==> src/rtl/weight_buffer.sv <==
// ============================================================================
//  Module   : weight_buffer
//  Purpose  : Captures one kernel of DEPTH weights from the flush stream and
//             serves it to the PE array through a wrapping show-ahead port.
//  Revision : 1.0
// ============================================================================
`default_nettype none

module weight_buffer #(
    parameter int DATA_WIDTH = 16,
    parameter int DEPTH      = 9
) (
    input  logic                  clk,
    input  logic                  rst,
    input  logic                  flush,
    input  logic                  flush_VALID,
    input  logic [DATA_WIDTH-1:0] data_in,
    output logic                  load_done,
    input  logic                  w_rd_en,
    input  logic                  rewind,
    output logic [DATA_WIDTH-1:0] w_out,
    output logic                  w_valid,
    output logic                  w_last,
    output logic                  overflow
);

    localparam int               PTR_W    = (DEPTH > 1) ? $clog2(DEPTH) : 1;
    localparam logic [PTR_W-1:0] LAST_IDX = PTR_W'(DEPTH - 1);

    typedef enum logic [1:0] {
        ST_IDLE  = 2'd0,
        ST_LOAD  = 2'd1,
        ST_READY = 2'd2
    } state_t;

    state_t                  state_q;
    logic [PTR_W-1:0]        wr_ptr_q;
    logic [PTR_W-1:0]        rd_ptr_q;
    logic [PTR_W-1:0]        rd_ptr_d;
    logic                    load_done_q;
    logic                    w_valid_q;
    logic                    overflow_q;
    logic                    mem_we;
    logic [DATA_WIDTH-1:0]   mem [DEPTH];

    // flush outranks any same-cycle data word, so it also gates the write
    assign mem_we = (state_q == ST_LOAD) && flush_VALID && !flush;

    always_comb begin
        rd_ptr_d = rd_ptr_q;
        if (rewind) begin
            rd_ptr_d = '0;
        end else if (w_rd_en) begin
            rd_ptr_d = (rd_ptr_q == LAST_IDX) ? '0 : rd_ptr_q + 1'b1;
        end
    end

    always_ff @(posedge clk or posedge rst) begin
        if (rst) begin
            state_q     <= ST_IDLE;
            wr_ptr_q    <= '0;
            rd_ptr_q    <= '0;
            load_done_q <= 1'b0;
            w_valid_q   <= 1'b0;
            overflow_q  <= 1'b0;
        end else if (flush) begin
            state_q     <= ST_LOAD;
            wr_ptr_q    <= '0;
            rd_ptr_q    <= '0;
            load_done_q <= 1'b0;
            w_valid_q   <= 1'b0;
            overflow_q  <= 1'b0;
        end else begin
            case (state_q)
                ST_IDLE: begin
                    if (flush_VALID) begin
                        overflow_q <= 1'b1;
                    end
                end
                ST_LOAD: begin
                    if (flush_VALID) begin
                        if (wr_ptr_q == LAST_IDX) begin
                            wr_ptr_q    <= '0;
                            rd_ptr_q    <= '0;
                            state_q     <= ST_READY;
                            load_done_q <= 1'b1;
                            w_valid_q   <= 1'b1;
                        end else begin
                            wr_ptr_q <= wr_ptr_q + 1'b1;
                        end
                    end
                end
                ST_READY: begin
                    if (flush_VALID) begin
                        overflow_q <= 1'b1;
                    end
                    rd_ptr_q <= rd_ptr_d;
                end
                default: begin
                    state_q <= ST_IDLE;
                end
            endcase
        end
    end

    // Storage is deliberately left unreset; validity is tracked by the FSM.
    always_ff @(posedge clk) begin
        if (mem_we) begin
            mem[wr_ptr_q] <= data_in;
        end
    end

    assign load_done = load_done_q;
    assign w_valid   = w_valid_q;
    assign w_out     = w_valid_q ? mem[rd_ptr_q] : '0;
    assign w_last    = w_valid_q && (rd_ptr_q == LAST_IDX);
    assign overflow  = overflow_q;

endmodule

`default_nettype wire

==> config.mk <==
export PLATFORM = ihp-sg13g2
export DESIGN_NAME = weight_buffer
export DESIGN_NICKNAME = d
export VERILOG_FILES = /design/src/rtl/weight_buffer.sv
export SDC_FILE = /design/constraint.sdc
export NUM_CORES = 1
export LEC_CHECK = 0
export BUFFER_PORTS_ARGS = -buffer_cell sg13g2_buf_2
export CAP_MARGIN = 10
export CORE_MARGIN = 20
export CORE_UTILIZATION = 46
export DETAILED_ROUTE_END_ITERATION = 8
export PLACE_DENSITY_LB_ADDON = 0.12
export SYNTH_ARGS = -nofsm -noshare
export SYNTH_HDL_FRONTEND = slang
export SYNTH_SLANG_ARGS = --single-unit
==> constraint.sdc <==
create_clock -name clk -period 1.6 [get_ports clk]
set_clock_uncertainty 0.05 [all_clocks]
set_input_delay 0.4 -clock clk [delete_from_list [all_inputs] [get_ports clk]]
set_output_delay 0.4 -clock clk [all_outputs]
set_load 0.005 [all_outputs]
* Yosys cells after proc, flatten, opt, wreduce, memory -nomap -nowiden
Memories as Yosys holds them, arrays and structs flattened.
Cells that the tools add are included.
** Word-level totals
- Flip-flop bits (word level) :: 12
- Bits in writable memories :: 144
- Input port bits :: 22
- Output and inout port bits :: 20
- Memories kept :: 1
** Operators by class
- $add $sub $neg :: 2
- Equality and inequality tests :: 8
- Muxes and demuxes :: 25
- Reductions and logical operators :: 16
** Memory list
- mem :: words 9, width 16, rd ports 1, clocked after Yosys merged registers in 0, wr ports 1, RTL line 44 : logic [DATA_WIDTH-1:0] mem [DEPTH];
** Operators with widths (count)
- $mux W4 :: 10
- $mux W16 :: 1
- $mux W1 :: 9
- $add A4 B1 Y4 const B :: 2
- $eq A4 B4 Y1 const B :: 2
- $pmux W4 S2 :: 1
- $reduce_bool A2 Y1 :: 4
- $mux W2 :: 3
- $reduce_and A3 Y1 :: 2
- $ne A4 B4 Y1 const B :: 1
- $pmux W2 S2 :: 1
- $reduce_and A2 Y1 :: 2
- $reduce_and A4 Y1 :: 1
- $logic_and A1 B1 Y1 :: 3
- $ne A3 B2 Y1 const B :: 1
- $ne A3 B3 Y1 const B :: 1
- $reduce_bool A3 Y1 :: 1
- $eq A2 B1 Y1 const B :: 1
- $eq A2 B2 Y1 const B :: 1
- $logic_not A2 Y1 :: 1
- $ne A2 B1 Y1 const B :: 1
- $reduce_or A2 Y1 :: 1
- $logic_not A1 Y1 :: 1

* Logic depth before layout (Yosys ltp)
Gate-level depths: netlist (run 1).
- Depth in word-level cells :: 6
- Mapped depth :: 7

* Worst setup path before layout (run 1)
OpenSTA, ideal clock, no wires.
- Path type :: input -> register
- From :: in flush_VALID
- To :: mem mem[4][0]
- Data arrival time :: 1237 ps
- Setup slack :: 191 ps
- Stages :: 7
- Path buffers :: 3
- Cell sequence :: nand3b_1 > buf_4 > or4_1 > nor3_2 > buf_8 > buf_16 > mux2_1
** On the way
- Word-level cells in the longest chain between the ends :: 4
** Ends and longest elaborated chain
- from (decl) :: RTL line 16 : input logic flush_VALID,
- $logic_and A1 B1 Y1 (2 in series) :: RTL line 47 : assign mem_we = (state_q == ST_LOAD) && flush_VALID && !flush;
- $mux W1 :: RTL line 108 : if (mem_we) begin
- $mux W1 (not written as such) :: RTL line 109 : mem[wr_ptr_q] <= data_in;
- to (decl) :: RTL line 44
No other way between the ends.

* Worst setup path in the final report (run 1)
- From :: reg rd_ptr_q[1]
- To :: out w_out[14]
** On the way
- Word-level cells in the longest chain between the ends :: 2
** Ends and longest elaborated chain
- from (decl) :: RTL line 38 : logic [PTR_W-1:0] rd_ptr_q;
- from (signal assigned) :: RTL line 97 : rd_ptr_q <= rd_ptr_d;
- $mem_v2 Z9 W16
- $mux W16 :: RTL line 115 : assign w_out = w_valid_q ? mem[rd_ptr_q] : '0;
- to (decl) :: RTL line 21 : output logic [DATA_WIDTH-1:0] w_out,
No other way between the ends.

==> results of run 1 <==
-- timing repair --
action                     CTS  global route
pin swaps                    3             1
setup buffers                2             4
setup endpoints to repair   17            17
gates resized for setup     54            21
-- metrics by stage --
step | utilization, % | hold WS, ns
3_5_place_dp | 52.58 | 0.2328
2_1_floorplan | - | 0.2193
5_1_grt | 59.72 | 0.1511
6_report | 59.72 | 0.1743
3_3_place_gp | 52.58 | 0.2287
4_1_cts | 59.22 | 0.1525
-- flip-flops by register name (all words and copies together) (netlist names) --
signal and count:
mem 144, rd_ptr_q 4, wr_ptr_q 4, state_q 2, overflow 1, w_valid 1
-- worst paths after layout --
check,from,endpoint,slack (ns),cells past startpoint
setup / recovery,rd_ptr_q[1],w_out[14],-0.1,6
hold / removal,data_in[11],mem[1][11],0.17,2
setup reg to reg,state_q[0],mem[7][14],0.25,6
hold reg to reg,overflow,overflow,0.23,2
max in group asynchronous,rst,wr_ptr_q[2],0.91,3
min in group asynchronous,rst,rd_ptr_q[0],0.28,2
-- placed cells by master, fill, tap and decap left out, types with 3 or more instances in the layout --
master | netlist | routed
mux2_1 | 145 | 145
nor4_1 | 4 | 4
a21oi_1 | 8 | 8
buf_2 | 11 | 59
o21ai_1 | 18 | 18
nor3_2 | 3 | 20
or3_1 | 3 | 3
buf_1 | 26 | 30
a21o_1 | 4 | 4
tiehi | 1 | 144
buf_16 | 7 | 21
buf_8 | 10 | 52
dfrbpq_1 | 156 | 153
inv_1 | 8 | 10
dfrbpq_2 | 0 | 3
and3_1 | 5 | 5
buf_4 | 2 | 6
nor2_2 | 1 | 20
nor2_1 | 44 | 25
nand2_1 | 7 | 5
mux4_1 | 32 | 32
-- per-layer routing --
metal,part of all wire (%),vias to the layer above,wire [µm]
Metal1,-,2435,-
Metal2,52,2111,12460
Metal3,47,30,11290
Metal4,1.1,0,258
Metal5,0,-,0
-- worst reg2reg max path, stage delays in order, from the launching register on --
cell      delay (ns)
dfrbpq_1        0.20
nand3b_1        0.10
buf_4           0.11
or4_1           0.24
nor2_2          0.16
buf_2           0.18
mux2_1          0.19
-- power by group --
part | internal, mW | switching, mW
logic | 0.410 | 0.233
registers | 5.84 | 0.140
clock network | 2.97 | 1.34
-- kinds of logic after synthesis --
| kind of cell | Yosys count | synth area share, % |
|---|---|---|
| xor gates and xnor gates | 2 | 0.2127 |
| muxes | 177 | 28.20 |
| other | 1 | 0.05316 |
| buffers and inverters | 64 | 6.699 |
| DFF | 156 | 55.98 |
| and+or+nand+nor | 101 | 6.752 |
| AOI/OAI and AO/OA | 30 | 2.100 |
-- area by class of cell --
type	count	area (µm²)
fill	1388	11510
sequential	156	7648
multi-input combinational	310	5287
timing repair buffer	119	1515
clock buffer	49	1504
tie	144	1045
inverter	8	47.17
clock inverter	4	21.77
==> impl_metrics.toml, run 1 <==
[grt]
grtUsageTotal_pct = 7.341
grt_max_degree = 17
grt_antenna_before_repair = 0
metal3_usage_pct = 12.67
grt_pass1_wl_mm = 36.92
grt-busiest-layer = "Metal2"
grt_use_metal2_pct = 17.05
use_metal4_pct = 0.1083
grt-ovfl-total = 0
grt_pass1_vias = 5170

[die]
rows = 44
die_h_um = 212.3
dieArea_mm2 = 0.04506
initial_core_util_pct = 47.77
fp.dieW_um = 212.3
coreArea_mm2 = 0.02858
nWellTaps = 0
ios = 42

[status]
status = "finished, violations left"
violations = "fanout limit, setup timing"

[critical_path]
crit_chain = "buf_8, buf_8, mux4_1, nor2_1, nor3_2, buf_2"
cp_slowest_cell = "mux4_1"
end_kind = "primary output"
cp-start-kind = "flop"
cpPeakStageDelay_ns = 0.22
crit_family = "buffers and inverters"
path_max_fanout = 8
cpMostUsedCell = "buf_8"
critPathArrivalTime_ns = 1.25
required_ns = 1.15
worst-setup-path-type = "reg2out"
critPathBufInv = 3

[clocking]
cts_max_path_buffers = 3
numCtsBuffers = 49
worstSkewPairLatency_ns = 0.37
clk_pin_slew_worst_paths_ns = 0.03
cts_tree = "done"
ctsRootBufferMaster = "buf_8"
cts_num_sinks = 156
htree_num_levels = 5
hold_buffers = 0

[final_layout]
fin_area_mm2 = 0.01707
stdcell_count = 790
antenna-diode-count = 0
area_growth_pct = 25.03
layout-drive-gt1-share_pct = 23.67
final_nets = 810

[synthesis]
yosysSeqAreaShare_pct = 55.98
synth.avg_cell_area_um2 = 25.71
synth_area_mm2 = 0.01365
ys_types = 32
synthFlopType = "dfrbpq_1"
synth_top_area_cell = "dfrbpq_1"
ys_ff_latch = 156
synth.top_cells.by_count = "dfrbpq_1, mux2_1, nor2_1"
synth_cells = 531
synth_top_cell_area_share_pct = 55.98
synth_most_common_cell = "dfrbpq_1"
synthTopCellsByArea = "dfrbpq_1, mux2_1, mux4_1"
yosysWarnings = 1

[sta]
slew_violations = 0
clock.fmax_mhz = 589.9
finalSetupTns_ns = -0.7638
finalSetupViolCount = 14
relSlewSlack_pct = 89.44
fin_crit_ns = 1.695
setup_slack_ns = -0.09521
tightest_slew_ns = 0.2647
fin_crit_sh_pct = 106.0
drv_fanout = 1
rsz0062_at_grt = "yes"
finalHoldViolations = 0

[flow_run]
maxCapViolations = 0

[routing]
routed-via-count = 4576
wire_per_inst_um = 30.38
drtIter0Drc = 134
drcViolationCount = 0
viasPerCell = 5.792
ant_nets = 0
drt_first_pass_iters = 4
wl_mm = 24.00

[hold_path]
min_path_type = "in2reg"

[placed_design]
dp.cells = 731
io_buffers = 41
place_ws_ns = -0.02367
hpwl_mm = 16.89
gp_congestion = 0.4850
dpl_cell_area_mm2 = 0.01503

[power]
peakVddDrop_uv = 7495
p_total_mw = 10.93
powerDensity_mw_per_mm2 = 640.3
leakage_nw = 854.6
(Power assumes the default switching activity.)
==> run 2, diff against run 1 <==
--- a/config.mk
+++ b/config.mk
@@ -7,7 +7,7 @@
 export LEC_CHECK = 0
 export BUFFER_PORTS_ARGS = -buffer_cell sg13g2_buf_2
 export CAP_MARGIN = 10
-export CORE_MARGIN = 20
+export CORE_ASPECT_RATIO = 1.5
 export CORE_UTILIZATION = 46
 export DETAILED_ROUTE_END_ITERATION = 8
 export PLACE_DENSITY_LB_ADDON = 0.12
==> run 2 against run 1 <==
The run still ends with fanout limit, setup timing unresolved. Power hardly changed. Design area is 1.5% higher. Maximum frequency is 2.7% higher. Utilization is 0.29 points lower. Die area is 4.1% lower. Global-route usage is 0.43 points higher. Hold slack better by 0.0040 ns. Via count is 1.6% higher. First-iteration DRC count is 42% higher. Register-to-register slack worse by 0.15 ns. Critical endpoint is now w_out[8]. Largest cell class unchanged.
==> impl_metrics.toml, run 2 (synthesized netlist as in run 1, its figures left out) <==
[status]
status = "finished, violations left"
violations = "fanout limit, setup timing"

[grt]
grt_use_metal2_pct = 20.12
grt_max_degree = 17
grt_pass1_wl_mm = 37.43
grt-ovfl-total = 0
grtUsageTotal_pct = 7.771
grt-busiest-layer = "Metal2"
use_metal4_pct = 0.06179
metal3_usage_pct = 11.77
grt_pass1_vias = 5145
grt_antenna_before_repair = 0

[routing]
wire_per_inst_um = 30.50
drtIter0Drc = 190
ant_nets = 0
drt_first_pass_iters = 4
wl_mm = 24.43
routed-via-count = 4650
viasPerCell = 5.805
drcViolationCount = 0

[final_layout]
final_common_cell = "dfrbpq_1"
stdcell_count = 801
area_growth_pct = 26.86
largest_reg_flops = 144
layout-drive-gt1-share_pct = 23.72
max_flop_register = "mem"
register_area_mm2 = 0.007648
final_nets = 821
mostFrequentLayoutCells = "dfrbpq_1, mux2_1, tiehi"
antenna-diode-count = 0
utilization_pct = 59.43
top_regs = "mem x144, rd_ptr_q x4, wr_ptr_q x4"
multi_input_area_mm2 = 0.005255
num-fill-cells = 1420

[critical_path]
critPathArrivalTime_ns = 1.20
path_max_fanout = 7
cp_slowest_cell = "dfrbpq_2"
crit_family = "buffers and inverters"
worst-setup-path-type = "reg2out"
cpPeakStageDelay_ns = 0.20
cpMostUsedCell = "buf_16"
critPathBufInv = 3
required_ns = 1.15
end_kind = "primary output"
cp-start-kind = "flop"
crit_chain = "buf_16, buf_16, mux4_1, nor2_2, nor3_2, buf_2"

[clocking]
clk_pin_slew_worst_paths_ns = 0.03
cts_tree = "done"
cts_num_sinks = 156
ctsRootBufferMaster = "buf_8"
cts_max_path_buffers = 3
htree_num_levels = 5
numCtsBuffers = 49
worstSkewPairLatency_ns = 0.37

[sta]
clock.fmax_mhz = 606.1
finalSetupTns_ns = -0.4880
relSlewSlack_pct = 89.27
drv_fanout = 1
finalSetupViolCount = 13
fin_crit_sh_pct = 103.1
finalHoldViolations = 0
whs_ns = 0.1783
tightest_slew_ns = 0.2691
fin_crit_ns = 1.650
rsz0062_at_grt = "yes"
setup_slack_ns = -0.04998
slew_violations = 0

[power]
leakage_nw = 879.6
peakVddDrop_uv = 15740
powerDensity_mw_per_mm2 = 630.5

[die]
initial_core_util_pct = 46.85
coreArea_mm2 = 0.02914
die_h_um = 246.0
dieArea_mm2 = 0.04321
fp.dieW_um = 175.7
rows = 55
ios = 42
nWellTaps = 0

[hold_path]
min_path_type = "in2reg"

[placed_design]
dp.cells = 742
gp_congestion = 0.4684
place_ws_ns = -0.1072
io_buffers = 41
hpwl_mm = 17.48

[flow_run]
maxCapViolations = 0
## run 2: layout make-up
cell class / count / area share, %
clock buffer: 49 / 8.685
clock inverter: 4 / 0.1257
inverter: 8 / 0.2933
multi-input combinational: 310 / 30.34
sequential: 156 / 44.16
tie: 144 / 6.035
timing repair buffer: 130 / 10.36
## run 2: worst paths after layout
path | startpoint | end | slack [ns] | cells past startpoint
setup / recovery | rd_ptr_q[1] | w_out[8] | -0.05 | 6
hold / removal | flush | wr_ptr_q[1] | 0.18 | 2
setup reg to reg | state_q[0] | mem[8][8] | 0.10 | 6
hold reg to reg | overflow | overflow | 0.24 | 2
max in group asynchronous | rst | rd_ptr_q[1] | 0.92 | 3
min in group asynchronous | rst | overflow | 0.36 | 2
## run 2: where the power goes
group	total, mW	switching (mW)	internal (mW)
Sequential	5.99	0.156	5.84
Clock	4.28	1.31	2.97
Combinational	0.641	0.231	0.410
Total	10.9	1.70	9.22
## run 2: metrics by stage
step	power (mW)	area (µm²)
after global routing	11.24	17320
after CTS	10.95	17200
final	10.92	17320
after global placement	6.620	15200
after floorplan	6.494	14690
after detailed placement	6.639	15200
## run 2: what timing repair did
| item | in CTS | in global routing |
|---|---|---|
| pin swaps | 9 | 8 |
| setup buffers | 5 | 1 |
| hold buffers | 0 | 0 |
| setup endpoints to repair | 17 | 17 |
| resized for setup | 59 | 18 |
| gates cloned | 0 | 0 |
## run 2: metal layers
metal,routed length [µm],vias to the layer above
Metal1,-,2461
Metal3,10280,47
Metal5,0,-
Metal2,13880,2142
Metal4,267,0
==> run 3, diff against run 2 <==
--- a/config.mk
+++ b/config.mk
@@ -5,12 +5,14 @@
 export SDC_FILE = /design/constraint.sdc
 export NUM_CORES = 1
 export LEC_CHECK = 0
+export ABC_AREA = 1
 export BUFFER_PORTS_ARGS = -buffer_cell sg13g2_buf_2
 export CAP_MARGIN = 10
 export CORE_ASPECT_RATIO = 1.5
 export CORE_UTILIZATION = 46
 export DETAILED_ROUTE_END_ITERATION = 8
 export PLACE_DENSITY_LB_ADDON = 0.12
+export SLEW_MARGIN = 20
 export SYNTH_ARGS = -nofsm -noshare
 export SYNTH_HDL_FRONTEND = slang
 export SYNTH_SLANG_ARGS = --single-unit
==> run 3 against run 2 <==
The run still ends with fanout limit, setup timing unresolved. Cell count increased by 58%. Sequential share of layout area shrank 2.8 points. Non-clock buffer count up 35. Global-route usage is 2.0 points higher. Critical endpoint is now w_out[6].
==> impl_metrics.toml, run 3 <==
[status]
status = "finished, violations left"
violations = "fanout limit, setup timing"

[power]
internal_power_mw = 9.330
powerDensity_mw_per_mm2 = 615.4
leakage_nw = 879.4
p_seq_share_pct = 55.2
p_clk_share_pct = 38.1
peakVddDrop_uv = 11040
p_switching_mw = 2.041
p_total_mw = 11.37
combPwrFrac_pct = 6.7
switching_share_pct = 17.95

[die]
ios = 42
nWellTaps = 0
die_h_um = 251.9
rows = 57
fp.dieW_um = 179.6
dieArea_mm2 = 0.04523
initial_core_util_pct = 46.49
coreArea_mm2 = 0.03103

[grt]
grt_antenna_before_repair = 0
grtUsageTotal_pct = 9.751
grt_pass1_vias = 6922
grt_max_degree = 17
grt_pass1_wl_mm = 48.64
grt-ovfl-total = 0

[synthesis]
synth_most_common_cell = "nand2_1"
synthFlopType = "dfrbpq_1"
synth_top_area_cell = "dfrbpq_1"
synth_area_mm2 = 0.01442
ys_types = 22
synthTopCellsByArea = "dfrbpq_1, nand2_1, nand3_1"
yosysWarnings = 1
synth.avg_cell_area_um2 = 14.93
synth_cells = 966
synth_top_cell_area_share_pct = 52.98
synth.top_cells.by_count = "nand2_1, dfrbpq_1, nand3_1"
yosysSeqAreaShare_pct = 52.98
ys_ff_latch = 156

[final_layout]
final_common_cell = "nand2_1"
num-fill-cells = 1740
fin_area_mm2 = 0.01848
layout-drive-gt1-share_pct = 21.91
final_nets = 1284
top_regs = "mem x144, rd_ptr_q x4, wr_ptr_q x4"
mostFrequentLayoutCells = "nand2_1, dfrbpq_1, tiehi"
largest_reg_flops = 144
max_flop_register = "mem"
antenna-diode-count = 0
area_growth_pct = 28.11

[clocking]
htree_num_levels = 5
worstSkewPairLatency_ns = 0.37
cts_max_path_buffers = 3
cts_num_sinks = 156
cts_tree = "done"
clk_pin_slew_worst_paths_ns = 0.03
ctsRootBufferMaster = "buf_8"
numCtsBuffers = 49

[sta]
drv_fanout = 1
fin_crit_ns = 1.806
setup_slack_ns = -0.2065
rsz0062_at_grt = "yes"
tightest_slew_ns = 0.3676
finalSetupViolCount = 17
clock.fmax_mhz = 553.6
finalHoldViolations = 0
relSlewSlack_pct = 85.34
slew_violations = 0
fin_crit_sh_pct = 112.9

[routing]
ant_nets = 0
wire_per_inst_um = 25.46
drtIter0Drc = 505
viasPerCell = 5.647
routed-via-count = 7138
drt_first_pass_iters = 5
wl_mm = 32.18
drcViolationCount = 0

[critical_path]
path_max_fanout = 8
worst-setup-path-type = "reg2out"
critPathArrivalTime_ns = 1.36
required_ns = 1.15
end_kind = "primary output"
cp-start-kind = "flop"

[flow_run]
maxCapViolations = 0

[placed_design]
hpwl_mm = 25.08
dpl_cell_area_mm2 = 0.01625
gp_congestion = 0.4786
place_ws_ns = -0.05716
io_buffers = 41

[hold_path]
min_path_type = "in2reg"
-- run 3: changes by cell type after synthesis, sizes merged, moves of 35 or more --
cell / before / now
nor2b: 2 / 68
nand2: 7 / 341
a21oi: 8 / 43
o21ai: 18 / 99
mux2: 145 / 0
nand3: 2 / 102
-- run 3: cell families (layout without fill, tap and decap cells) --
group | count (synthesis) | count (layout) | share of synthesized area, %
AND/OR/NAND/NOR | 564 | 564 | 31.69
flip-flops | 156 | 156 | 52.98
AO/OA/AOI/OAI | 142 | 142 | 8.931
buffers and inverters | 102 | 257 | 6.252
other | 1 | 144 | 0.05031
XOR/XNOR | 1 | 1 | 0.1006
-- run 3: stage by stage --
step | instances | util [%] | hold WS [ns] | TNS, ns
finish | 1264 | 59.56 | 0.1942 | -2.495
global route | 1264 | 59.56 | 0.1772 | -4.174
CTS | 1258 | 58.46 | 0.1779 | -2.890
detailed placement | 1201 | 52.38 | 0.2233 | -0.1124
global placement | 1200 | 52.36 | 0.2201 | 0
floorplan | 1109 | - | 0.2126 | 0
-- run 3: area by class of cell --
cell class / count / area [µm²] / area share (%)
clock buffer: 49 / 1504 / 8.139
sequential: 156 / 7648 / 41.38
multi-input combinational: 707 / 6187 / 33.48
inverter: 39 / 230.4 / 1.247
timing repair buffer: 165 / 1843 / 9.975
clock inverter: 4 / 21.77 / 0.1178
tie: 144 / 1045 / 5.655
-- run 3: worst max-delay path: stages (launching register included) --
cell and delay [ns]:
dfrbpq_2 0.25, nor2_2 0.08, buf_8 0.09, buf_16 0.07
buf_16 0.07, buf_8 0.07, nand2_2 0.02, nor2b_2 0.10
nand2_2 0.06, nand2_2 0.04, a21oi_2 0.05, buf_2 0.09
-- run 3: power by group through the flow --
stage	combinational (mW)	sequential, mW	clock, mW
final	0.760	6.28	4.33
after global routing	0.856	6.32	4.53
after CTS	0.709	6.28	4.36
after detailed placement	0.684	6.32	0
after global placement	0.674	6.32	0
after floorplan	0.512	6.17	0
-- run 3: final timing paths --
kind,cells past startpoint,endpoint,from,slack (ns)
worst min-delay path,3,mem[1][10],data_in[10],0.19
worst max-delay path,11,w_out[6],rd_ptr_q[0],-0.21
worst min register to register,2,overflow,overflow,0.23
worst max register to register,5,mem[8][2],wr_ptr_q[0],0.29
min in group asynchronous,2,wr_ptr_q[3],rst,0.28
max in group asynchronous,3,rd_ptr_q[3],rst,1.00
-- run 3: routing by layer --
layer   wire (µm)  part of all wire (%)  track usage [%]  up-vias
Metal5          0                     0                0        -
Metal4       1437                   4.5           0.2463        0
Metal3      11270                    35            11.97      182
Metal2      19480                    61            28.52     3263
Metal1          -                     -                -     3693
-- run 3: what timing repair did --
action                                  in CTS  in global routing
endpoints found under the setup margin      17                 17
gates resized for setup                     73                 64
setup buffers                                4                  7
hold buffers                                 0                  0
pin swaps                                    6                 14
